===== config.mk =====
export PLATFORM = asap7
export DESIGN_NAME = trigger_capture_unit
export DESIGN_NICKNAME = d
export VERILOG_FILES = /design/src/rtl/trigger_capture_pkg.sv /design/src/rtl/trig_event_fifo.sv /design/src/rtl/trigger_capture_unit.sv
export SDC_FILE = /design/constraint.sdc
export NUM_CORES = 1
export LEC_CHECK = 0
export BUFFER_PORTS_ARGS = -buffer_cell BUFx4_ASAP7_75t_R
export CORE_MARGIN = 2
export CORE_UTILIZATION = 45
export CORNER = WC
export CTS_BUF_LIST = BUFx4_ASAP7_75t_R
export DETAILED_ROUTE_END_ITERATION = 12
export PLACE_DENSITY = 0.68
export SLEW_MARGIN = 15
export SYNTH_ARGS = -nofsm -noshare
export SYNTH_HDL_FRONTEND = slang
export SYNTH_SLANG_ARGS = --single-unit

===== constraint.sdc =====
# times in ps, capacitances in fF
create_clock -name clock -period 1100 [get_ports clock]
set_clock_uncertainty 5 [all_clocks]
set_input_delay 220 -clock clock [delete_from_list [all_inputs] [get_ports clock]]
set_output_delay 220 -clock clock [all_outputs]
set_load 10 [all_outputs]

===== src/rtl/trigger_capture_pkg.sv =====
// trigger_capture_pkg: shared widths, event record type and fill-level sizing for the trigger capture unit
package trigger_capture_pkg;
  localparam int TS_WIDTH_DEF   = 32;
  localparam int SEL_WIDTH_DEF  = 8;
  localparam int FIFO_DEPTH_DEF = 16;
  localparam int DROP_WIDTH_DEF = 16;
  function automatic int fill_width(input int depth);
    return $clog2(depth) + 1;
  endfunction
  localparam int FILL_WIDTH_DEF = fill_width(FIFO_DEPTH_DEF);
  typedef struct packed {
    logic [SEL_WIDTH_DEF-1:0] sel;
    logic [TS_WIDTH_DEF-1:0]  ts;
  } trig_event_t;
endpackage


===== src/rtl/trig_event_fifo.sv =====
// trig_event_fifo: show-ahead event FIFO; a push into a full FIFO succeeds when a pop happens on the same edge
module trig_event_fifo
  import trigger_capture_pkg::*;
#(
  parameter type T = trig_event_t,
  parameter int DEPTH = FIFO_DEPTH_DEF,
  localparam int AW = $clog2(DEPTH),
  localparam int CW = fill_width(DEPTH)
) (
  input  logic          clock,
  input  logic          reset_n,
  input  logic          flush,
  input  logic          wr_en,
  input  T              wr_data,
  input  logic          rd_ack,
  output T              rd_data,
  output logic          full,
  output logic          empty,
  output logic [CW-1:0] count
);
  T mem [DEPTH];
  logic [AW-1:0] wr_ptr, rd_ptr;
  logic push, pop;
  assign empty   = count == '0;
  assign full    = count == CW'(DEPTH);
  assign pop     = rd_ack & ~empty;
  assign push    = wr_en & (~full | pop);
  assign rd_data = empty ? '0 : mem[rd_ptr];
  always_ff @(posedge clock)
    if (push) mem[wr_ptr] <= wr_data;
  always_ff @(posedge clock or negedge reset_n)
    if (!reset_n) begin
      wr_ptr <= '0;
      rd_ptr <= '0;
      count  <= '0;
    end else if (flush) begin
      wr_ptr <= '0;
      rd_ptr <= '0;
      count  <= '0;
    end else begin
      wr_ptr <= wr_ptr + AW'(push);
      rd_ptr <= rd_ptr + AW'(pop);
      count  <= count + CW'(push) - CW'(pop);
    end
endmodule


===== src/rtl/trigger_capture_unit.sv =====
// trigger_capture_unit: timestamps accepted trigger rising edges with the scenario tag, measures trigger
// period and keeps event statistics; records reach the FIFO one cycle after the edge is seen
module trigger_capture_unit
  import trigger_capture_pkg::*;
#(
  parameter int TS_WIDTH   = TS_WIDTH_DEF,
  parameter int SEL_WIDTH  = SEL_WIDTH_DEF,
  parameter int FIFO_DEPTH = FIFO_DEPTH_DEF,
  parameter int DROP_WIDTH = DROP_WIDTH_DEF,
  localparam int FW = fill_width(FIFO_DEPTH)
) (
  input  logic                          clock,
  input  logic                          reset_n,
  input  logic                          capture_en,
  input  logic                          clear,
  input  logic                          output_trigger,
  input  logic [SEL_WIDTH-1:0]          scen_sel,
  output logic                          rd_valid,
  output logic [SEL_WIDTH+TS_WIDTH-1:0] rd_data,
  input  logic                          rd_ack,
  output logic [FW-1:0]                 fill_level,
  output logic [TS_WIDTH-1:0]           last_period,
  output logic                          period_valid,
  output logic [31:0]                   event_count,
  output logic [DROP_WIDTH-1:0]         dropped_count,
  output logic                          overflow
);
  logic [TS_WIDTH-1:0] ts, prev_ts;
  logic [SEL_WIDTH+TS_WIDTH-1:0] pend_rec;
  logic trigger_prev, pend, have_prev, full, empty, edge_hit, drop;
  assign edge_hit = output_trigger & ~trigger_prev & capture_en;
  assign drop     = pend & full & ~(rd_ack & ~empty);
  assign rd_valid = ~empty;
  trig_event_fifo #(
    .T(logic [SEL_WIDTH+TS_WIDTH-1:0]),
    .DEPTH(FIFO_DEPTH)
  ) u_fifo (
    .clock(clock),
    .reset_n(reset_n),
    .flush(clear),
    .wr_en(pend & ~clear),
    .wr_data(pend_rec),
    .rd_ack(rd_ack & ~clear),
    .rd_data(rd_data),
    .full(full),
    .empty(empty),
    .count(fill_level)
  );
  // trigger_prev starts high so a trigger already asserted at reset release is not an edge
  always_ff @(posedge clock or negedge reset_n)
    if (!reset_n) begin
      trigger_prev  <= 1'b1;
      ts            <= '0;
      prev_ts       <= '0;
      pend          <= 1'b0;
      pend_rec      <= '0;
      have_prev     <= 1'b0;
      last_period   <= '0;
      period_valid  <= 1'b0;
      event_count   <= '0;
      dropped_count <= '0;
      overflow      <= 1'b0;
    end else begin
      trigger_prev <= output_trigger;
      if (clear) begin
        ts            <= '0;
        prev_ts       <= '0;
        pend          <= 1'b0;
        have_prev     <= 1'b0;
        last_period   <= '0;
        period_valid  <= 1'b0;
        event_count   <= '0;
        dropped_count <= '0;
        overflow      <= 1'b0;
      end else begin
        ts       <= ts + 1'b1;
        pend     <= edge_hit;
        pend_rec <= {scen_sel, ts};
        if (pend) begin
          event_count <= event_count + 32'd1;
          prev_ts     <= pend_rec[TS_WIDTH-1:0];
          have_prev   <= 1'b1;
          if (have_prev) begin
            last_period  <= pend_rec[TS_WIDTH-1:0] - prev_ts;
            period_valid <= 1'b1;
          end
        end
        if (drop) begin
          dropped_count <= (dropped_count == '1) ? dropped_count : dropped_count + 1'b1;
          overflow      <= 1'b1;
        end
      end
    end
endmodule


==> metrics.json <==
{
  "status": "completed",
  "num_vias": 42800,
  "synth_cells": 4733,
  "maxSlewHeadroom_pct": 7.46,
  "cell_breakdown_of_the_critical_path": "INVx2 -> BUFx2 -> AND3x1 -> OA21x2 -> BUFx4",
  "hold_path_class": "input pin to async pin",
  "drt_first_pass_iters": 6,
  "rsz0062_at_grt": "no",
  "antenna_cells_inserted": 0,
  "ys_top_cells_by_area": "DFFHQNx1_ASAP7_75t_R, DFFASRHQNx1_ASAP7_75t_R, OA21x2_ASAP7_75t_R, NAND2x1_ASAP7_75t_R, OA211x2_ASAP7_75t_R",
  "grt_first_pass_wirelength_um": 21100,
  "most_common_library_cell_in_the_layout_ignoring_fill_and_taps": "NAND2x1_ASAP7_75t_R",
  "routed_via_density": 8.01,
  "wl_per_cell_um": 2.64,
  "tns_ps": 0,
  "synthesis_to_layout_area_growth_pct": 6.37,
  "final_core_utilization_pct": 48.5,
  "finalSetupViolCount": 0,
  "p_per_cell_area_nw_per_um2": 3050,
  "drt-total-wl_um": 14100,
  "synth_sequential_area_ratio_pct": 43.0,
  "synthesis.yosys.warnings": 1,
  "setup.worst_path.start_class": "flip-flop",
  "maximum_number_of_pins_on_one_net_before_global_route_repair": 93,
  "critical-path-max-stage-delay_ps": 179,
  "max_cap_violations": 0,
  "cell_type_with_the_largest_total_area_after_synthesis": "DFFHQNx1_ASAP7_75t_R",
  "die_height_um": 40.9,
  "port-buffer-count": 141,
  "vdd_drop_max_mv": 1.80,
  "timing_worst_setup_path_type": "flip-flop to primary output",
  "drive_gt1_share_pct": 36.7,
  "drt.antenna.violating_nets": 0,
  "clock_net_sink_count": 842,
  "crit_required_ps": 875,
  "cts-root-to-sink-buffers": 3,
  "drt_drc_violations_left": 0,
  "gp_congestion": 0.568,
  "cts-root-buf": "BUFx4_ASAP7_75t_R",
  "crit_arrival_ps": 821,
  "final.min_clock_period_ps": 1046,
  "cts_tree": "built",
  "cp_top_family": "buffers and inverters",
  "critical_path.n_buffers_inverters": 3,
  "maximum_level_of_the_cts_h_tree": 4,
  "final_nets": 4903,
  "drv_slew": 0,
  "critPathSlowestCell": "DFFASRHQNx1_ASAP7_75t_R",
  "number_of_cts_inserted_buffers": 152,
  "initial_utilization_pct": 45.6,
  "clk_pin_slew_worst_paths_ps": 29,
  "vias_in_the_first_global_route": 37100,
  "cellLeakagePower_uw": 8.46,
  "io-pin-count": 142,
  "grt_overflow": 0,
  "area_share_of_the_largest_cell_type_after_synthesis_pct": 30.5,
  "synth.cell_area_um2": 612,
  "grt_util_all_layers_pct": 9.88,
  "timing.critical_path.fanout_max": 27,
  "fmax_ghz": 0.956,
  "fraction_of_synthesis_flops_using_an_asynchronous_set_or_reset_pin_pct": 24.0,
  "drt-initial-drc-count": 1124,
  "yosysUniqueCellTypes": 39,
  "yosys_register_bits": 842,
  "hpwlAfterDp_um": 8570,
  "core.rowCount": 135,
  "mostFrequentLayoutCells": "NAND2x1_ASAP7_75t_R, OA21x2_ASAP7_75t_R, DFFHQNx1_ASAP7_75t_R, INVx1_ASAP7_75t_R, BUFx4_ASAP7_75t_R",
  "tightest_slew_ps": 296,
  "timing_hold_violations_final": 0,
  "synth_flop_cell": "DFFHQNx1_ASAP7_75t_R",
  "fp.coreArea_um2": 1340,
  "end_kind": "primary output",
  "final.period_utilization_pct": 95.1,
  "die_area_um2": 1670,
  "worst_skew_pair.late_latency_ps": 189,
  "die_w_um": 40.9,
  "syn-mean-instance-area_um2": 0.129
}
sequential cells by signal, summed over array words and instances, names as in the netlist:
register       cells
last_period       32
period_valid       1
u_fifo.count       5
u_fifo.mem       640
event_count       32
pend               1
prev_ts           32
ts                32
pend_rec          40
trigger_prev       1
have_prev          1
dropped_count     16
u_fifo.wr_ptr      4
u_fifo.rd_ptr      4
overflow           1
kinds of logic (layout without fill, tap and decap cells):
logic type | count (synthesis) | in the layout | synth area share (%)
AO/OA/AOI/OAI | 1617 | 1617 | 27.6
AND/OR/NAND/NOR | 1268 | 1268 | 18.3
buffers and inverters | 912 | 983 | 8.64
flip-flops | 842 | 842 | 43.0
XOR/XNOR | 87 | 87 | 2.28
adder cells (fa/ha/maj) | 6 | 6 | 0.153
other | 1 | 202 | 0.00715
per-stage QoR:
step / power [uW] / cell area (um^2) / setup WS, ps / hold slack [ps] / std cells
finish: 1980 / 651 / 53.8 / 36.1 / 5343
global route: 2040 / 651 / 12.0 / 12.5 / 5343
CTS: 1990 / 648 / 38.7 / 22.4 / 5333
detailed placement: 1410 / 621 / 231 / 73.7 / 5061
global placement: 1410 / 621 / 237 / 72.8 / 5061
floorplan: 1280 / 620 / 419 / 70.8 / 4934
per-layer routing:
metal  GRT usage (%)  up-vias  wire, um
M2              23.7    24000      5460
M7                 0        -         0
M1                 -    16000         -
M5              1.59        2       298
M4              2.61      328      1490
M6                 0        0         0
M3              20.1     2551      6850
synthesized netlist by cell type, types with 12 or more instances:
master	n
AO22x1_ASAP7_75t_R	35
OR3x1_ASAP7_75t_R	161
NOR2x1_ASAP7_75t_R	48
OA21x2_ASAP7_75t_R	715
AND3x1_ASAP7_75t_R	132
NAND2x1_ASAP7_75t_R	757
OAI21x1_ASAP7_75t_R	31
AO32x1_ASAP7_75t_R	12
DFFHQNx1_ASAP7_75t_R	640
AO21x1_ASAP7_75t_R	392
OA211x2_ASAP7_75t_R	372
INVx1_ASAP7_75t_R	470
XNOR2x2_ASAP7_75t_R	63
OR2x2_ASAP7_75t_R	39
AND2x2_ASAP7_75t_R	91
OR4x1_ASAP7_75t_R	20
BUFx2_ASAP7_75t_R	441
XOR2x2_ASAP7_75t_R	23
AOI21x1_ASAP7_75t_R	32
DFFASRHQNx1_ASAP7_75t_R	202
timing repair:
action,4_1_cts,5_1_grt
hold endpoints to repair,0,0
setup buffers,0,3
endpoints found under the setup margin,0,1
gates resized for setup,0,0
hold buffers,0,0
area by class of cell:
type                            instances  area, um^2
Clock inverter                         12       0.787
Tie cell                              202        8.84
Sequential cell                       842         263
Multi-Input combinational cell       2978         296
Inverter                              470        20.7
Fill cell                            6786         690
Clock buffer                          260        26.5
Timing Repair Buffer                  241        25.2
Tap cell                              338        9.86
power by group:
part	total [uW]	switching, uW	internal, uW
combinational	696	365	325
sequential	695	17.4	675
clock	592	262	329
path summary, 6_finish.rpt:
check / start / end / slack (ps) / depth (start not counted)
setup / recovery: u_fifo.rd_ptr[2] / rd_data[34] / 54 / 5
hold / removal: reset_n / last_period[7] / 36 / 1
setup reg to reg: pend / event_count[31] / 349 / 8
hold reg to reg: u_fifo.mem[6][39] / u_fifo.mem[6][39] / 73 / 1
max in group asynchronous: reset_n / trigger_prev / 747 / 2
min in group clock: output_trigger / trigger_prev / 42 / 1
Note: power is estimated with default switching activity, not from simulation.
